`config.mk`:
```
export PLATFORM = ihp-sg13g2
export DESIGN_NAME = vga_timing_gen_flat
export DESIGN_NICKNAME = d
export VERILOG_FILES = /design/src/rtl/vga_timing_gen_if.sv /design/src/rtl/vga_timing_gen.sv /design/src/flat_wrapper.sv
export SDC_FILE = /design/constraint.sdc
export NUM_CORES = 1
export LEC_CHECK = 0
export BUFFER_PORTS_ARGS = -buffer_cell sg13g2_buf_2
export CAP_MARGIN = 20
export CORE_MARGIN = 24
export CORE_UTILIZATION = 50
export DETAILED_ROUTE_END_ITERATION = 16
export MAX_ROUTING_LAYER = Metal4
export PLACE_DENSITY = 0.75
export SKIP_LAST_GASP = 1
export SLEW_MARGIN = 20
export SYNTH_ARGS = -nofsm -noshare
export SYNTH_HDL_FRONTEND = slang
export SYNTH_SLANG_ARGS = --single-unit
```
`constraint.sdc`:
```
create_clock -name clk25175KHz -period 1.4 [get_ports clk25175KHz]
set_input_delay 0.42 -clock clk25175KHz [delete_from_list [all_inputs] [get_ports clk25175KHz]]
set_output_delay 0.42 -clock clk25175KHz [all_outputs]
set_load 0.005 [all_outputs]
```
`src/rtl/vga_timing_gen_if.sv`:
```
// Raster bus between the VGA timing generator and the pixel source / DAC side.
// Adds patternSel when VGA_TEST_PATTERN_EN is defined.
interface vga_timing_gen_if #(
  parameter int unsigned HW      = 10,
  parameter int unsigned VW      = 10,
  parameter int unsigned COLOR_W = 1
) ();
  logic [HW-1:0]      hcount;
  logic [VW-1:0]      vcount;
  logic [HW-1:0]      x;
  logic [VW-1:0]      y;
  logic               lineStart;
  logic               frameStart;
  logic [COLOR_W-1:0] redIn;
  logic [COLOR_W-1:0] greenIn;
  logic [COLOR_W-1:0] blueIn;
  logic [COLOR_W-1:0] redOut;
  logic [COLOR_W-1:0] greenOut;
  logic [COLOR_W-1:0] blueOut;
  logic               hSync;
  logic               vSync;
  logic               de;
`ifdef VGA_TEST_PATTERN_EN
  logic               patternSel;
`endif

  modport master (
`ifdef VGA_TEST_PATTERN_EN
    input  patternSel,
`endif
    input  redIn, greenIn, blueIn,
    output hcount, vcount, x, y, lineStart, frameStart,
    output redOut, greenOut, blueOut, hSync, vSync, de
  );

  modport slave (
`ifdef VGA_TEST_PATTERN_EN
    output patternSel,
`endif
    output redIn, greenIn, blueIn,
    input  hcount, vcount, x, y, lineStart, frameStart,
    input  redOut, greenOut, blueOut, hSync, vSync, de
  );
endinterface

```
`src/rtl/vga_timing_gen.sv`:
```
// Parametrised VGA raster timing generator with aligned, blanked RGB output.
// Define VGA_TEST_PATTERN_EN to add the patternSel input and internal colour bars.
module vga_timing_gen #(
  parameter int unsigned H_ACTIVE    = 640,
  parameter int unsigned H_FP        = 16,
  parameter int unsigned H_SYNC      = 96,
  parameter int unsigned H_BP        = 48,
  parameter int unsigned V_ACTIVE    = 480,
  parameter int unsigned V_FP        = 10,
  parameter int unsigned V_SYNC      = 2,
  parameter int unsigned V_BP        = 33,
  parameter bit          HSYNC_POL   = 1'b0,
  parameter bit          VSYNC_POL   = 1'b0,
  parameter int unsigned COLOR_W     = 1,
  parameter int unsigned PIX_LATENCY = 1
) (
  input logic               clk25175KHz,
  input logic               reset,
  vga_timing_gen_if.master  bus
);
  localparam int unsigned H_TOTAL = H_ACTIVE + H_FP + H_SYNC + H_BP;
  localparam int unsigned V_TOTAL = V_ACTIVE + V_FP + V_SYNC + V_BP;
  localparam int unsigned HW      = $clog2(H_TOTAL);
  localparam int unsigned VW      = $clog2(V_TOTAL);

  localparam logic [HW-1:0] H_LAST  = HW'(H_TOTAL - 1);
  localparam logic [HW-1:0] H_ACT   = HW'(H_ACTIVE);
  localparam logic [HW-1:0] H_SYN_S = HW'(H_ACTIVE + H_FP);
  localparam logic [HW-1:0] H_SYN_E = HW'(H_ACTIVE + H_FP + H_SYNC);
  localparam logic [VW-1:0] V_LAST  = VW'(V_TOTAL - 1);
  localparam logic [VW-1:0] V_ACT   = VW'(V_ACTIVE);
  localparam logic [VW-1:0] V_SYN_S = VW'(V_ACTIVE + V_FP);
  localparam logic [VW-1:0] V_SYN_E = VW'(V_ACTIVE + V_FP + V_SYNC);

`ifdef VGA_TEST_PATTERN_EN
  localparam int unsigned DW = 7;
`else
  localparam int unsigned DW = 3;
`endif

  if (PIX_LATENCY > 3) begin : g_bad_lat
    $error("vga_timing_gen: PIX_LATENCY must be 0..3");
  end
  if (H_ACTIVE == 0 || H_FP == 0 || H_SYNC == 0 || H_BP == 0 ||
      V_ACTIVE == 0 || V_FP == 0 || V_SYNC == 0 || V_BP == 0) begin : g_bad_timing
    $error("vga_timing_gen: timing parameters must be non-zero");
  end

  logic          r_run;
  logic [HW-1:0] r_hc;
  logic [VW-1:0] r_vc;

  // r_run holds the counters at 0,0 for the first cycle after reset release.
  always_ff @(posedge clk25175KHz) begin
    if (reset) begin
      r_run <= 1'b0;
      r_hc  <= '0;
      r_vc  <= '0;
    end else begin
      r_run <= 1'b1;
      if (r_run) begin
        if (r_hc == H_LAST) begin
          r_hc <= '0;
          r_vc <= (r_vc == V_LAST) ? '0 : r_vc + 1'b1;
        end else begin
          r_hc <= r_hc + 1'b1;
        end
      end
    end
  end

  logic          w_act, w_hs, w_vs, w_line, w_frame;
  logic [HW-1:0] w_x;
  logic [VW-1:0] w_y;

  assign w_act   = r_run && (r_hc < H_ACT) && (r_vc < V_ACT);
  assign w_hs    = r_run && (r_hc >= H_SYN_S) && (r_hc < H_SYN_E);
  assign w_vs    = r_run && (r_vc >= V_SYN_S) && (r_vc < V_SYN_E);
  assign w_line  = r_run && (r_hc == '0);
  assign w_frame = w_line && (r_vc == '0);
  assign w_x     = (r_hc < H_ACT) ? r_hc : '0;
  assign w_y     = (r_vc < V_ACT) ? r_vc : '0;

  logic [DW-1:0] w_stage_in, w_stage_out;

`ifdef VGA_TEST_PATTERN_EN
  logic          r_psel;
  logic          w_sel;
  logic [HW+2:0] w_x8;
  logic [2:0]    w_bar;

  // The frameStart pixel itself already uses the newly sampled selection.
  assign w_sel = w_frame ? bus.patternSel : r_psel;
  assign w_x8  = {w_x, 3'b000};
  assign w_bar = 3'(w_x8 / (HW + 3)'(H_ACTIVE));

  always_ff @(posedge clk25175KHz) begin
    if (reset) begin
      r_psel <= 1'b0;
    end else if (w_frame) begin
      r_psel <= bus.patternSel;
    end
  end

  assign w_stage_in = {w_sel, w_bar, w_act, w_hs, w_vs};
`else
  assign w_stage_in = {w_act, w_hs, w_vs};
`endif

  if (PIX_LATENCY == 0) begin : g_no_dly
    assign w_stage_out = w_stage_in;
  end else begin : g_dly
    logic [PIX_LATENCY*DW-1:0] r_dly;
    always_ff @(posedge clk25175KHz) begin
      if (reset) begin
        r_dly <= '0;
      end else begin
        r_dly <= (PIX_LATENCY * DW)'({r_dly, w_stage_in});
      end
    end
    assign w_stage_out = r_dly[PIX_LATENCY*DW-1 -: DW];
  end

  logic               w_de_next;
  logic [COLOR_W-1:0] w_r, w_g, w_b;
  assign w_de_next = w_stage_out[2];

`ifdef VGA_TEST_PATTERN_EN
  assign w_r = w_stage_out[6] ? {COLOR_W{w_stage_out[5]}} : bus.redIn;
  assign w_g = w_stage_out[6] ? {COLOR_W{w_stage_out[4]}} : bus.greenIn;
  assign w_b = w_stage_out[6] ? {COLOR_W{w_stage_out[3]}} : bus.blueIn;
`else
  assign w_r = bus.redIn;
  assign w_g = bus.greenIn;
  assign w_b = bus.blueIn;
`endif

  logic               r_de, r_hsync, r_vsync;
  logic [COLOR_W-1:0] r_red, r_green, r_blue;

  always_ff @(posedge clk25175KHz) begin
    if (reset) begin
      r_de    <= 1'b0;
      r_hsync <= ~HSYNC_POL;
      r_vsync <= ~VSYNC_POL;
      r_red   <= '0;
      r_green <= '0;
      r_blue  <= '0;
    end else begin
      r_de    <= w_de_next;
      r_hsync <= w_stage_out[1] ? HSYNC_POL : ~HSYNC_POL;
      r_vsync <= w_stage_out[0] ? VSYNC_POL : ~VSYNC_POL;
      r_red   <= w_de_next ? w_r : '0;
      r_green <= w_de_next ? w_g : '0;
      r_blue  <= w_de_next ? w_b : '0;
    end
  end

  assign bus.hcount     = r_hc;
  assign bus.vcount     = r_vc;
  assign bus.x          = w_x;
  assign bus.y          = w_y;
  assign bus.lineStart  = w_line;
  assign bus.frameStart = w_frame;
  assign bus.de         = r_de;
  assign bus.hSync      = r_hsync;
  assign bus.vSync      = r_vsync;
  assign bus.redOut     = r_red;
  assign bus.greenOut   = r_green;
  assign bus.blueOut    = r_blue;
endmodule
```
`src/flat_wrapper.sv`:
```
// flat-port wrapper written by rule: the top's interface ports become plain ports
module vga_timing_gen_flat 
#(
  parameter int unsigned H_ACTIVE    = 640,
  parameter int unsigned H_FP        = 16,
  parameter int unsigned H_SYNC      = 96,
  parameter int unsigned H_BP        = 48,
  parameter int unsigned V_ACTIVE    = 480,
  parameter int unsigned V_FP        = 10,
  parameter int unsigned V_SYNC      = 2,
  parameter int unsigned V_BP        = 33,
  parameter bit          HSYNC_POL   = 1'b0,
  parameter bit          VSYNC_POL   = 1'b0,
  parameter int unsigned COLOR_W     = 1,
  parameter int unsigned PIX_LATENCY = 1
)
  (clk25175KHz, reset, bus_redIn, bus_greenIn, bus_blueIn, bus_hcount, bus_vcount, bus_x, bus_y, bus_lineStart, bus_frameStart, bus_redOut, bus_greenOut, bus_blueOut, bus_hSync, bus_vSync, bus_de);
  vga_timing_gen_if #(.COLOR_W(COLOR_W)) bus_i ();
  input logic clk25175KHz;
  input logic reset;
  input wire logic [$bits(bus_i.redIn)-1:0] bus_redIn;
  input wire logic [$bits(bus_i.greenIn)-1:0] bus_greenIn;
  input wire logic [$bits(bus_i.blueIn)-1:0] bus_blueIn;
  output wire logic [$bits(bus_i.hcount)-1:0] bus_hcount;
  output wire logic [$bits(bus_i.vcount)-1:0] bus_vcount;
  output wire logic [$bits(bus_i.x)-1:0] bus_x;
  output wire logic [$bits(bus_i.y)-1:0] bus_y;
  output wire logic [$bits(bus_i.lineStart)-1:0] bus_lineStart;
  output wire logic [$bits(bus_i.frameStart)-1:0] bus_frameStart;
  output wire logic [$bits(bus_i.redOut)-1:0] bus_redOut;
  output wire logic [$bits(bus_i.greenOut)-1:0] bus_greenOut;
  output wire logic [$bits(bus_i.blueOut)-1:0] bus_blueOut;
  output wire logic [$bits(bus_i.hSync)-1:0] bus_hSync;
  output wire logic [$bits(bus_i.vSync)-1:0] bus_vSync;
  output wire logic [$bits(bus_i.de)-1:0] bus_de;
  assign bus_i.redIn = bus_redIn;
  assign bus_i.greenIn = bus_greenIn;
  assign bus_i.blueIn = bus_blueIn;
  assign bus_hcount = bus_i.hcount;
  assign bus_vcount = bus_i.vcount;
  assign bus_x = bus_i.x;
  assign bus_y = bus_i.y;
  assign bus_lineStart = bus_i.lineStart;
  assign bus_frameStart = bus_i.frameStart;
  assign bus_redOut = bus_i.redOut;
  assign bus_greenOut = bus_i.greenOut;
  assign bus_blueOut = bus_i.blueOut;
  assign bus_hSync = bus_i.hSync;
  assign bus_vSync = bus_i.vSync;
  assign bus_de = bus_i.de;
  vga_timing_gen #(.H_ACTIVE(H_ACTIVE), .H_FP(H_FP), .H_SYNC(H_SYNC), .H_BP(H_BP), .V_ACTIVE(V_ACTIVE), .V_FP(V_FP), .V_SYNC(V_SYNC), .V_BP(V_BP), .HSYNC_POL(HSYNC_POL), .VSYNC_POL(VSYNC_POL), .COLOR_W(COLOR_W), .PIX_LATENCY(PIX_LATENCY)) u_core (.clk25175KHz(clk25175KHz), .reset(reset), .bus(bus_i));
endmodule
```
* Yosys cells after proc, flatten, opt, wreduce, memory -nomap -nowiden
Index checks and enable logic that the tools add are counted.
** Word-level totals
- Flip-flop bits (word level) :: 30
- Word-level logic and storage cells :: 40
** Cells by class
- $add $sub $neg :: 2
- Magnitude comparators :: 6
- Equal/unequal tests :: 2
- Multiplexer cells :: 7
- Bitwise gates (word level) :: 1
- Reductions and logical operators :: 12
** Operators by type and width (number)
- 10-bit 2-to-1 mux :: 4
- 10-bit by 1-bit adder with 10-bit output, second input constant :: 2
- 10-bit equality test, second input constant :: 2
- 10-bit logical NOT :: 2
- 10-bit < comparator, second input constant :: 2
- 10-bit by 9-bit < comparator with 1-bit output, second input constant :: 2
- 10-bit greater-or-equal comparator, second input constant :: 1
- 10-bit by 9-bit greater-or-equal comparator with 1-bit output, second input constant :: 1
- 1-bit logical AND :: 8
- 1-bit 2-to-1 mux :: 3
- 2-bit AND reduction :: 1
- 2-bit OR reduction :: 1
- 1-bit inverter :: 1

* Depth between registers and ports, before layout
Gate-level depths: netlist of run 1.
- Depth after elaboration :: 3
- Depth in mapped cells :: 6
- Mapped depth without buffers :: 4

* Worst setup path after synthesis of run 1
No wires, ideal clock.
- Path kind :: reg-to-output
- From :: register u_core.r_hc[8] (netlist: u_core.bus.hcount[8])
- To :: output bus_frameStart
- Arrival :: 857 ps
- Required time :: 980 ps
- Slack :: 123 ps
- Cell stages (with the launch flop) :: 5
- Path buffers :: 0
- Path through :: dfrbpq_1 > nor4_1 > nand4_1 > nor4_1 > and4_1
** On the way
- Cells in the longest elaborated chain, start to end :: 3
** RTL lines
- from (decl) :: line vga_timing_gen.sv:50 : logic [HW-1:0] r_hc;
- from (signal assigned) :: line vga_timing_gen.sv:66 : r_hc <= r_hc + 1'b1;
- 10-bit logical NOT :: line vga_timing_gen.sv:79 : assign w_line = r_run && (r_hc == '0);
- 1-bit logical AND :: line vga_timing_gen.sv:79
- net bus_lineStart :: line flat_wrapper.sv:28 : output wire logic [$bits(bus_i.lineStart)-1:0] bus_lineStart;
- 1-bit logical AND :: line vga_timing_gen.sv:80 : assign w_frame = w_line && (r_vc == '0);
- to (decl) :: line flat_wrapper.sv:29 : output wire logic [$bits(bus_i.frameStart)-1:0] bus_frameStart;
The timed path passes the listed nets, and every way through them passes these cells.

* Final worst setup path of run 1
- From :: register u_core.r_hc[7] (netlist: u_core.bus.hcount[7])
- To :: output bus_frameStart
** On the way
- Cells in the longest elaborated chain, start to end :: 3
** RTL lines (line)
- 10-bit logical NOT :: vga_timing_gen.sv:79
- 1-bit logical AND :: vga_timing_gen.sv:79
- 1-bit logical AND :: vga_timing_gen.sv:80
Every way passes these cells.

==> flow_results.xml, run 1 <==
<?xml version="1.0" encoding="UTF-8"?>
<metrics>
  <group name="cells_and_area">
    <metric name="diodes" unit="">0</metric>
    <metric name="fraction_of_final_layout_cells_with_drive_strength_greater_than_1" unit="%">26.4</metric>
    <metric name="final_util" unit="%">70.6</metric>
    <metric name="finalNetCount" unit="">285</metric>
    <metric name="mostFrequentLayoutCells" unit="">sg13g2_buf_2, sg13g2_tiehi, sg13g2_dfrbpq_1</metric>
    <metric name="layout.filler_cells" unit="">286</metric>
    <metric name="final_common_cell" unit="">sg13g2_buf_2</metric>
    <metric name="finalNonFillerCells" unit="">280</metric>
    <metric name="area.growth.synth_to_final" unit="%">33.1</metric>
    <metric name="design_area" unit="um2">3840</metric>
  </group>
  <group name="power">
    <metric name="total_leakage_power" unit="nW">117</metric>
    <metric name="power_density" unit="nW/um2">436</metric>
    <metric name="max-vdd-ir-drop" unit="uV">3960</metric>
  </group>
  <group name="clock_network">
    <metric name="cts_tree" unit="">done</metric>
    <metric name="tritoncts.num_buffers" unit="">9</metric>
    <metric name="clk_pin_slew" unit="ns">0.04</metric>
    <metric name="cts.htree.levels" unit="">3</metric>
    <metric name="cts_max_path_buffers" unit="">2</metric>
    <metric name="clk-insertion-delay-late" unit="ns">0.22</metric>
    <metric name="clock-root-buffer" unit="">sg13g2_buf_4</metric>
    <metric name="clock_sinks" unit="">30</metric>
  </group>
  <group name="sta">
    <metric name="skew" unit="ns">0.00531</metric>
    <metric name="setup_viol_count_final" unit="">2</metric>
    <metric name="timing.final.hold_violations" unit="">0</metric>
    <metric name="worstMarginPinSlew" unit="ns">0.254</metric>
    <metric name="timing.final.max_slew_violations" unit="">0</metric>
    <metric name="post-route-min-period" unit="ns">1.52</metric>
    <metric name="fanout_violations" unit="">0</metric>
    <metric name="worst_slew_margin_relative_to_its_limit" unit="%">89.9</metric>
    <metric name="final.setup.worst_slack" unit="ns">-0.117</metric>
    <metric name="min_period_over_period" unit="%">108</metric>
    <metric name="setup_repair_after_global_routing_missed_its_margin" unit="">yes</metric>
    <metric name="achievable-frequency" unit="MHz">659</metric>
  </group>
  <group name="floorplan">
    <metric name="floorplan.initialDensity" unit="%">53.0</metric>
    <metric name="die_height" unit="um">124</metric>
    <metric name="floorplan.die_area" unit="um2">15400</metric>
    <metric name="placeableCoreArea" unit="um2">5450</metric>
    <metric name="die_width" unit="um">124</metric>
    <metric name="design.portCount" unit="">53</metric>
    <metric name="tapcell.inserted" unit="">0</metric>
    <metric name="rows" unit="">19</metric>
  </group>
  <group name="outcome">
    <metric name="outcome" unit="">finished with violations</metric>
    <metric name="violations_in_the_final_reports" unit="">setup timing</metric>
  </group>
  <group name="drt">
    <metric name="postRouteAntennaNets" unit="">0</metric>
    <metric name="drt_pre_antenna_iters" unit="">4</metric>
    <metric name="vias_per_cell" unit="">5.13</metric>
    <metric name="drt_drc_violations_left" unit="">0</metric>
    <metric name="totalWireLength" unit="um">6210</metric>
    <metric name="routedWlPerCell" unit="um">22.2</metric>
    <metric name="drt_iter0_markers" unit="">99</metric>
    <metric name="detailroute.via_count" unit="">1435</metric>
  </group>
  <group name="worst_setup_path">
    <metric name="path_max_fanout" unit="">2</metric>
    <metric name="crit_path_end_kind" unit="">primary output</metric>
    <metric name="critical_path.cell_chain" unit="">nor4_2 &gt; nand4_1 &gt; nor4_2 &gt; and4_1 &gt; buf_2</metric>
    <metric name="crit_top_cell" unit="">sg13g2_nor4_2</metric>
    <metric name="critical_path.max_stage_delay" unit="ns">0.19</metric>
    <metric name="timing.setup.critical_path_class" unit="">register to primary output</metric>
    <metric name="crit_path_start" unit="">u_core.bus.hcount[7]</metric>
    <metric name="worst-endpoint-required" unit="ns">0.98</metric>
    <metric name="critical_path_buf_inv_count" unit="">1</metric>
    <metric name="critical-path-slowest-cell" unit="">sg13g2_dfrbpq_2</metric>
    <metric name="crit_path_start_kind" unit="">register</metric>
    <metric name="worstReg2RegStart" unit="">u_core.bus.hcount[7]</metric>
    <metric name="crit_arrival" unit="ns">1.10</metric>
    <metric name="r2r-end" unit="">u_core.bus.vcount[1]</metric>
    <metric name="r2r_cells" unit="">6</metric>
    <metric name="rrSetupSlack" unit="ns">0.12</metric>
    <metric name="critical_path.top_delay_family" unit="">simple AND/OR/NAND/NOR gates</metric>
  </group>
  <group name="placement">
    <metric name="placer_s_final_routability_congestion_estimate" unit="">0.637</metric>
    <metric name="hpwlAfterDp" unit="um">5020</metric>
    <metric name="placed_cell_area" unit="um2">3660</metric>
    <metric name="dp_slack" unit="ns">-0.00341</metric>
    <metric name="portBuffers" unit="">51</metric>
    <metric name="numPlacedInstances" unit="">269</metric>
  </group>
  <group name="hold_path">
    <metric name="hold_end" unit="">u_core.bus.hSync</metric>
    <metric name="timing.hold.worst_path_depth" unit="">1</metric>
    <metric name="worst_hold_class" unit="">register to register</metric>
    <metric name="start_point_of_the_worst_hold_path" unit="">u_core.g_dly.r_dly[1]</metric>
  </group>
  <group name="grt">
    <metric name="grt_overflow_total" unit="">0</metric>
    <metric name="global_route.usage.total" unit="%">7.99</metric>
    <metric name="grt_first_pass_wirelength" unit="um">9780</metric>
    <metric name="grt_pass1_vias" unit="">1476</metric>
    <metric name="antenna_found_initial" unit="">0</metric>
    <metric name="largest_net_degree_at_the_start_of_global_routing" unit="">9</metric>
  </group>
  <group name="synth">
    <metric name="synth_sequential_area_ratio" unit="%">50.9</metric>
    <metric name="post_synth_inst_count" unit="">174</metric>
    <metric name="synth.avg_cell_area" unit="um2">16.6</metric>
    <metric name="mapped_area" unit="um2">2890</metric>
    <metric name="synth-seq-cells" unit="">30</metric>
    <metric name="netlist-cell-type-count" unit="">29</metric>
    <metric name="yosysWarnings" unit="">1</metric>
  </group>
  <group name="job">
    <metric name="maxCapViolCount" unit="">0</metric>
  </group>
</metrics>
[per-stage QoR]
stage	hold WS (ns)	TNS, ns	total power, W
6_report	0.252	-0.153	0.00167
3_5_place_dp	0.243	-0.00341	0.00125
2_1_floorplan	0.231	0	0.00121
3_3_place_gp	0.236	0	0.00124
4_1_cts	0.253	-0.262	0.00168
5_1_grt	0.272	-0.849	0.00174
[synth_stat cells]
cell type        count  area, um2
sg13g2_buf_2         1       9.07
sg13g2_nor4_1        5       54.4
sg13g2_buf_1         6       43.5
sg13g2_nor2_1       15        109
sg13g2_and2_1       18        163
sg13g2_nor4_2        1       21.8
sg13g2_buf_4         1       14.5
sg13g2_a21o_1        1       12.7
sg13g2_or3_1         3       38.1
sg13g2_o21ai_1      10       90.7
sg13g2_nand4_1       7       76.2
sg13g2_mux2_1        2       36.3
sg13g2_tiehi         1       7.26
sg13g2_and3_1        2       25.4
sg13g2_or2_1         2       18.1
sg13g2_a21oi_1       9       81.6
sg13g2_and4_1        6       87.1
sg13g2_nor3_1        9       81.6
sg13g2_nand3_1       6       54.4
sg13g2_xor2_1        4       58.1
sg13g2_tielo         1       7.26
sg13g2_nor2b_1       4       36.3
sg13g2_nand2_1      10       72.6
sg13g2_dfrbpq_1     30       1470
sg13g2_nand3b_1      3       38.1
sg13g2_inv_1         7       38.1
sg13g2_nand2_2       1       10.9
sg13g2_xnor2_1       6       87.1
sg13g2_or4_1         3       43.5
[layout make-up]
class                           instances  area, um2  share of cell area [%]
Timing Repair Buffer                   74        639                    16.6
Tie cell                               31        225                    5.85
Inverter                                7       38.1                   0.992
Multi-Input combinational cell        127       1320                    34.4
Clock buffer                            9        131                    3.40
Clock inverter                          2       10.9                   0.283
Sequential cell                        30       1480                    38.4
[state kept, by name, summed over array words and instances (netlist names)]
| signal | cells |
|---|---|
| u_core.bus.greenOut | 1 |
| u_core.bus.blueOut | 1 |
| u_core.g_dly.r_dly | 3 |
| u_core.bus.vcount | 10 |
| u_core.bus.hcount | 10 |
| u_core.bus.redOut | 1 |
| u_core.bus.de | 1 |
| u_core.bus.vSync | 1 |
| u_core.bus.hSync | 1 |
| u_core.r_run | 1 |
[routing by layer]
layer / vias to the layer above / GRT usage, % / wire [um]
Metal1: 809 / - / -
Metal2: 603 / 14.9 / 3430
Metal3: 23 / 8.85 / 2670
Metal4: 0 / 0 / 105
Metal5: - / - / 0
[worst max path at each step]
stage                      to  cells after the start
2_1_floorplan  bus_frameStart                      4
3_3_place_gp   bus_frameStart                      5
3_5_place_dp   bus_frameStart                      5
4_1_cts        bus_frameStart                      5
5_1_grt        bus_frameStart                      5
6_report       bus_frameStart                      5
[power breakdown]
part	switching, W	internal, W
sequential	0.00000545	0.00116
combinational	0.0000381	0.0000281
clock	0.000201	0.000239
[kinds of logic after synthesis]
kind of cell    Yosys count  synth area share, %
buf+inv                  15                 3.65
simple gates             95                 32.2
other cells               2                0.503
mux                       2                 1.26
xor+xnor                 10                 5.03
compound gates           20                 6.41
flops                    30                 50.9
[timing repair]
item                       in CTS  in global routing
pin swaps                       2                  1
setup buffers                   0                  1
hold buffers                    0                  0
gates resized for setup         5                  5
setup endpoints to repair      14                 17
(Power assumes the default switching activity.)
==> run 2: changes to the inputs <==
- CORE_UTILIZATION: 50 -> 35
- PLACE_DENSITY: 0.75 -> 0.55
==> flow_results.xml, run 2 (synthesis gave the netlist of run 1 again) <==
<?xml version="1.0" encoding="UTF-8"?>
<metrics>
  <group name="sta">
    <metric name="skew" unit="ns">0.00599</metric>
    <metric name="min_period_over_period" unit="%">106</metric>
    <metric name="worstMarginPinSlew" unit="ns">0.276</metric>
    <metric name="timing.final.hold_violations" unit="">0</metric>
    <metric name="setup_total_negative_slack" unit="ns">-0.190</metric>
    <metric name="worst_hold_slack" unit="ns">0.244</metric>
    <metric name="achievable-frequency" unit="MHz">676</metric>
    <metric name="setup_viol_count_final" unit="">8</metric>
    <metric name="timing.final.max_slew_violations" unit="">0</metric>
    <metric name="post-route-min-period" unit="ns">1.48</metric>
    <metric name="final.setup.worst_slack" unit="ns">-0.0798</metric>
    <metric name="setup_repair_after_global_routing_missed_its_margin" unit="">yes</metric>
    <metric name="worst_slew_margin_relative_to_its_limit" unit="%">89.0</metric>
    <metric name="fanout_violations" unit="">0</metric>
  </group>
  <group name="placement">
    <metric name="placed_cell_area" unit="um2">3680</metric>
    <metric name="portBuffers" unit="">51</metric>
    <metric name="placer_s_final_routability_congestion_estimate" unit="">0.643</metric>
    <metric name="hpwlAfterDp" unit="um">5240</metric>
  </group>
  <group name="grt">
    <metric name="global_route.usage.total" unit="%">6.80</metric>
    <metric name="antenna_found_initial" unit="">0</metric>
    <metric name="grt_first_pass_wirelength" unit="um">10200</metric>
    <metric name="grt_pass1_vias" unit="">1566</metric>
    <metric name="largest_net_degree_at_the_start_of_global_routing" unit="">9</metric>
    <metric name="grt_overflow_total" unit="">0</metric>
  </group>
  <group name="worst_setup_path">
    <metric name="crit_arrival" unit="ns">1.06</metric>
    <metric name="critical_path_buf_inv_count" unit="">1</metric>
    <metric name="crit_path_end_kind" unit="">primary output</metric>
    <metric name="timing.setup.critical_path_class" unit="">register to primary output</metric>
    <metric name="critical_path.top_delay_family" unit="">simple AND/OR/NAND/NOR gates</metric>
    <metric name="crit_path_start_kind" unit="">register</metric>
    <metric name="critical_path.cell_chain" unit="">nor4_2 &gt; nand4_1 &gt; nor4_2 &gt; and4_1 &gt; buf_2</metric>
    <metric name="path_max_fanout" unit="">2</metric>
    <metric name="worst-endpoint-required" unit="ns">0.98</metric>
    <metric name="critical_path.max_stage_delay" unit="ns">0.18</metric>
    <metric name="critical-path-slowest-cell" unit="">sg13g2_dfrbpq_1</metric>
    <metric name="crit_top_cell" unit="">sg13g2_nor4_2</metric>
  </group>
  <group name="drt">
    <metric name="route.layer.metal2.wl" unit="um">3340</metric>
    <metric name="drt_drc_violations_left" unit="">0</metric>
    <metric name="drt_iter0_markers" unit="">48</metric>
    <metric name="detailroute.via_count" unit="">1484</metric>
    <metric name="totalWireLength" unit="um">6660</metric>
    <metric name="vias_per_cell" unit="">5.26</metric>
    <metric name="wl_metal3" unit="um">3180</metric>
    <metric name="routed-wl-metal4" unit="um">142</metric>
    <metric name="drt_pre_antenna_iters" unit="">4</metric>
    <metric name="routedWlPerCell" unit="um">23.6</metric>
    <metric name="postRouteAntennaNets" unit="">0</metric>
  </group>
  <group name="cells_and_area">
    <metric name="diodes" unit="">0</metric>
    <metric name="final_util" unit="%">49.0</metric>
    <metric name="final_common_cell" unit="">sg13g2_buf_2</metric>
    <metric name="design_area" unit="um2">3860</metric>
    <metric name="fraction_of_final_layout_cells_with_drive_strength_greater_than_1" unit="%">26.6</metric>
    <metric name="mostFrequentLayoutCells" unit="">sg13g2_buf_2, sg13g2_tiehi, sg13g2_dfrbpq_1</metric>
    <metric name="area.growth.synth_to_final" unit="%">33.9</metric>
    <metric name="finalNetCount" unit="">287</metric>
  </group>
  <group name="floorplan">
    <metric name="design.portCount" unit="">53</metric>
    <metric name="rows" unit="">23</metric>
    <metric name="placeableCoreArea" unit="um2">7890</metric>
    <metric name="tapcell.inserted" unit="">0</metric>
    <metric name="die_height" unit="um">139</metric>
    <metric name="die_width" unit="um">139</metric>
    <metric name="floorplan.initialDensity" unit="%">36.6</metric>
    <metric name="floorplan.die_area" unit="um2">19300</metric>
  </group>
  <group name="clock_network">
    <metric name="cts.htree.levels" unit="">3</metric>
    <metric name="clock_sinks" unit="">30</metric>
    <metric name="clock-root-buffer" unit="">sg13g2_buf_4</metric>
    <metric name="clk_pin_slew" unit="ns">0.03</metric>
    <metric name="cts_max_path_buffers" unit="">2</metric>
    <metric name="tritoncts.num_buffers" unit="">9</metric>
    <metric name="clk-insertion-delay-late" unit="ns">0.22</metric>
    <metric name="cts_tree" unit="">done</metric>
  </group>
  <group name="hold_path">
    <metric name="worst_hold_class" unit="">register to register</metric>
  </group>
  <group name="power">
    <metric name="max-vdd-ir-drop" unit="uV">2220</metric>
    <metric name="power_density" unit="nW/um2">437</metric>
    <metric name="total_leakage_power" unit="nW">265</metric>
  </group>
  <group name="outcome">
    <metric name="outcome" unit="">finished with violations</metric>
    <metric name="violations_in_the_final_reports" unit="">setup timing</metric>
  </group>
  <group name="job">
    <metric name="maxCapViolCount" unit="">0</metric>
  </group>
</metrics>
run 2: cell count changes in the layout (fill, tap and decap cells not counted):
cell | previous run | this run
sg13g2_buf_4 | 9 | 10
sg13g2_buf_2 | 56 | 57
sg13g2_dfrbpq_1 | 26 | 27
sg13g2_dfrbpq_2 | 4 | 3
run 2: through the flow:
step                power (W)  setup slack (ns)  std cells
floorplan             0.00121             0.123        203
global placement      0.00125           0.00601        271
detailed placement    0.00125           -0.0566        271
CTS                   0.00171            -0.164        282
global route          0.00177            -0.203        282
finish                0.00169           -0.0798        282
run 2: what timing repair did:
item	in CTS	in global routing
hold buffers	0	0
endpoints found under the setup margin	17	17
setup buffers	2	0
gates resized for setup	6	5
hold endpoints to repair	0	0
pin swaps	3	1
run 2: final cells by class:
cell class                      count  area (um2)
Clock buffer                        9         131
Clock inverter                      2        10.9
Fill cell                         485        4020
Inverter                            7        38.1
Multi-Input combinational cell    127        1320
Sequential cell                    30        1480
Tie cell                           31         225
Timing Repair Buffer               76         662
run 2: worst paths after layout:
path	start	slack (ns)	endpoint	cells past startpoint
max	u_core.bus.hcount[7]	-0.08	bus_frameStart	5
min	u_core.g_dly.r_dly[1]	0.24	u_core.bus.hSync	1
min reg2reg	u_core.g_dly.r_dly[1]	0.24	u_core.bus.hSync	1
max reg2reg	u_core.bus.hcount[7]	0.10	u_core.bus.vcount[1]	6
run 2: power by group:
part	switching (W)	internal (W)	total, W
Clock	0.000213	0.000239	0.000452
Sequential	0.00000617	0.00116	0.00117
Combinational	0.0000374	0.0000284	0.0000659
Total	0.000257	0.00143	0.00169
run 2: metal layers:
layer	up-vias	part of all wire (%)	global-route usage (%)
Metal1	814	-	-
Metal4	0	2.1	0
Metal3	18	48	8.50
Metal5	-	0	-
Metal2	652	50	11.4
==> run 3: changes to the inputs <==
- PLACE_DENSITY: 0.55 -> 0.57
- clock period: 1.4 -> 1.36 ns (I/O delays scaled with it)
==> flow_results.xml, run 3 (synthesis gave the netlist of run 1 again) <==
<?xml version="1.0" encoding="UTF-8"?>
<metrics>
  <group name="worst_setup_path">
    <metric name="worst-endpoint-required" unit="ns">0.95</metric>
    <metric name="timing.setup.critical_path_class" unit="">register to primary output</metric>
    <metric name="crit_path_start_kind" unit="">register</metric>
    <metric name="crit_arrival" unit="ns">1.11</metric>
    <metric name="path_max_fanout" unit="">2</metric>
    <metric name="crit_path_end_kind" unit="">primary output</metric>
  </group>
  <group name="drt">
    <metric name="detailroute.via_count" unit="">1499</metric>
    <metric name="drt_pre_antenna_iters" unit="">4</metric>
    <metric name="routedWlPerCell" unit="um">23.3</metric>
    <metric name="postRouteAntennaNets" unit="">0</metric>
    <metric name="drt_drc_violations_left" unit="">0</metric>
    <metric name="totalWireLength" unit="um">6720</metric>
    <metric name="drt_iter0_markers" unit="">51</metric>
    <metric name="vias_per_cell" unit="">5.20</metric>
  </group>
  <group name="sta">
    <metric name="skew" unit="ns">0.00703</metric>
    <metric name="final.setup.worst_slack" unit="ns">-0.162</metric>
    <metric name="setup_total_negative_slack" unit="ns">-0.808</metric>
    <metric name="timing.final.max_slew_violations" unit="">0</metric>
    <metric name="worstMarginPinSlew" unit="ns">0.208</metric>
    <metric name="setup_repair_after_global_routing_missed_its_margin" unit="">yes</metric>
    <metric name="worst_slew_margin_relative_to_its_limit" unit="%">91.7</metric>
    <metric name="timing.final.hold_violations" unit="">0</metric>
    <metric name="post-route-min-period" unit="ns">1.52</metric>
    <metric name="achievable-frequency" unit="MHz">657</metric>
    <metric name="min_period_over_period" unit="%">112</metric>
    <metric name="fanout_violations" unit="">0</metric>
    <metric name="setup_viol_count_final" unit="">9</metric>
    <metric name="worst_hold_slack" unit="ns">0.246</metric>
  </group>
  <group name="power">
    <metric name="power.total" unit="W">0.00174</metric>
    <metric name="max-vdd-ir-drop" unit="uV">3090</metric>
    <metric name="total_leakage_power" unit="nW">263</metric>
    <metric name="power_density" unit="nW/um2">444</metric>
  </group>
  <group name="clock_network">
    <metric name="cts_tree" unit="">done</metric>
    <metric name="cts.htree.levels" unit="">3</metric>
    <metric name="clock-root-buffer" unit="">sg13g2_buf_4</metric>
    <metric name="clock_sinks" unit="">30</metric>
    <metric name="tritoncts.num_buffers" unit="">9</metric>
    <metric name="cts_max_path_buffers" unit="">2</metric>
    <metric name="clk-insertion-delay-late" unit="ns">0.23</metric>
    <metric name="clk_pin_slew" unit="ns">0.03</metric>
  </group>
  <group name="floorplan">
    <metric name="die_width" unit="um">139</metric>
    <metric name="floorplan.die_area" unit="um2">19300</metric>
    <metric name="design.portCount" unit="">53</metric>
    <metric name="placeableCoreArea" unit="um2">7890</metric>
    <metric name="rows" unit="">23</metric>
    <metric name="die_height" unit="um">139</metric>
    <metric name="tapcell.inserted" unit="">0</metric>
    <metric name="floorplan.initialDensity" unit="%">36.6</metric>
  </group>
  <group name="grt">
    <metric name="grt_overflow_total" unit="">0</metric>
    <metric name="largest_net_degree_at_the_start_of_global_routing" unit="">9</metric>
    <metric name="antenna_found_initial" unit="">0</metric>
    <metric name="global_route.usage.total" unit="%">7.02</metric>
    <metric name="grt_pass1_vias" unit="">1568</metric>
    <metric name="grt_first_pass_wirelength" unit="um">10500</metric>
  </group>
  <group name="cells_and_area">
    <metric name="fraction_of_final_layout_cells_with_drive_strength_greater_than_1" unit="%">26.0</metric>
    <metric name="finalNetCount" unit="">293</metric>
    <metric name="final_common_cell" unit="">sg13g2_buf_2</metric>
    <metric name="area.growth.synth_to_final" unit="%">35.6</metric>
    <metric name="mostFrequentLayoutCells" unit="">sg13g2_buf_2, sg13g2_tiehi, sg13g2_dfrbpq_1</metric>
    <metric name="design_area" unit="um2">3910</metric>
    <metric name="diodes" unit="">0</metric>
  </group>
  <group name="placement">
    <metric name="portBuffers" unit="">51</metric>
    <metric name="placed_cell_area" unit="um2">3700</metric>
    <metric name="dp_slack" unit="ns">-0.0306</metric>
    <metric name="hpwlAfterDp" unit="um">5310</metric>
    <metric name="placer_s_final_routability_congestion_estimate" unit="">0.645</metric>
  </group>
  <group name="hold_path">
    <metric name="worst_hold_class" unit="">register to register</metric>
  </group>
  <group name="job">
    <metric name="maxCapViolCount" unit="">0</metric>
  </group>
  <group name="outcome">
    <metric name="violations_in_the_final_reports" unit="">setup timing</metric>
    <metric name="outcome" unit="">finished with violations</metric>
  </group>
</metrics>
## run 3: changes by cell type in the layout (fill, tap and decap cells not counted), sizes merged
cell  change
buf       +6
## run 3: worst paths after layout
check / start / end / slack (ns) / cells past startpoint
worst max-delay path: u_core.bus.hcount[7] / bus_frameStart / -0.16 / 5
worst min-delay path: u_core.g_dly.r_dly[0] / u_core.bus.vSync / 0.25 / 1
worst max register to register: u_core.bus.hcount[7] / u_core.bus.vcount[2] / 0.12 / 6
worst min register to register: u_core.g_dly.r_dly[0] / u_core.bus.vSync / 0.25 / 1
## run 3: final cells by class
cell class | instances | area (um2)
Clock buffer | 9 | 131
Fill cell | 493 | 3970
Sequential cell | 30 | 1480
Inverter | 7 | 38.1
Timing Repair Buffer | 82 | 711
Tie cell | 31 | 225
Clock inverter | 2 | 10.9
Multi-Input combinational cell | 127 | 1320
## run 3: power breakdown
group          internal (W)  switching, W
combinational     0.0000301     0.0000400
sequential          0.00120    0.00000508
clock              0.000246      0.000218
total               0.00147      0.000264
## run 3: what timing repair did
action                     in CTS  in global routing
setup endpoints to repair      17                 14
hold buffers                    0                  0
setup buffers                   1                  3
gates resized for setup         8                  3
pin swaps                       3                  3
## run 3: metal layers
layer | up-vias | global-route usage (%) | wire, um | share of wire, %
Metal5 | - | - | 0 | 0
Metal4 | 0 | 0 | 27 | 0.40
Metal3 | 8 | 7.77 | 2930 | 44
Metal2 | 662 | 13.0 | 3760 | 56
Metal1 | 829 | - | - | -
## run 3: metrics by stage
stage | util, % | instances
after floorplan | - | 203
after global placement | 46.9 | 273
after global routing | 49.6 | 288
final | 49.6 | 288
after CTS | 49.2 | 285
after detailed placement | 46.9 | 273
## run 3: critical path, stage by stage, from the launching register on
cell and delay [ns]:
sg13g2_dfrbpq_2 0.19, sg13g2_nor4_2 0.14, sg13g2_nand4_1 0.15, sg13g2_nor4_2 0.16, sg13g2_and4_1 0.17, sg13g2_buf_2 0.08
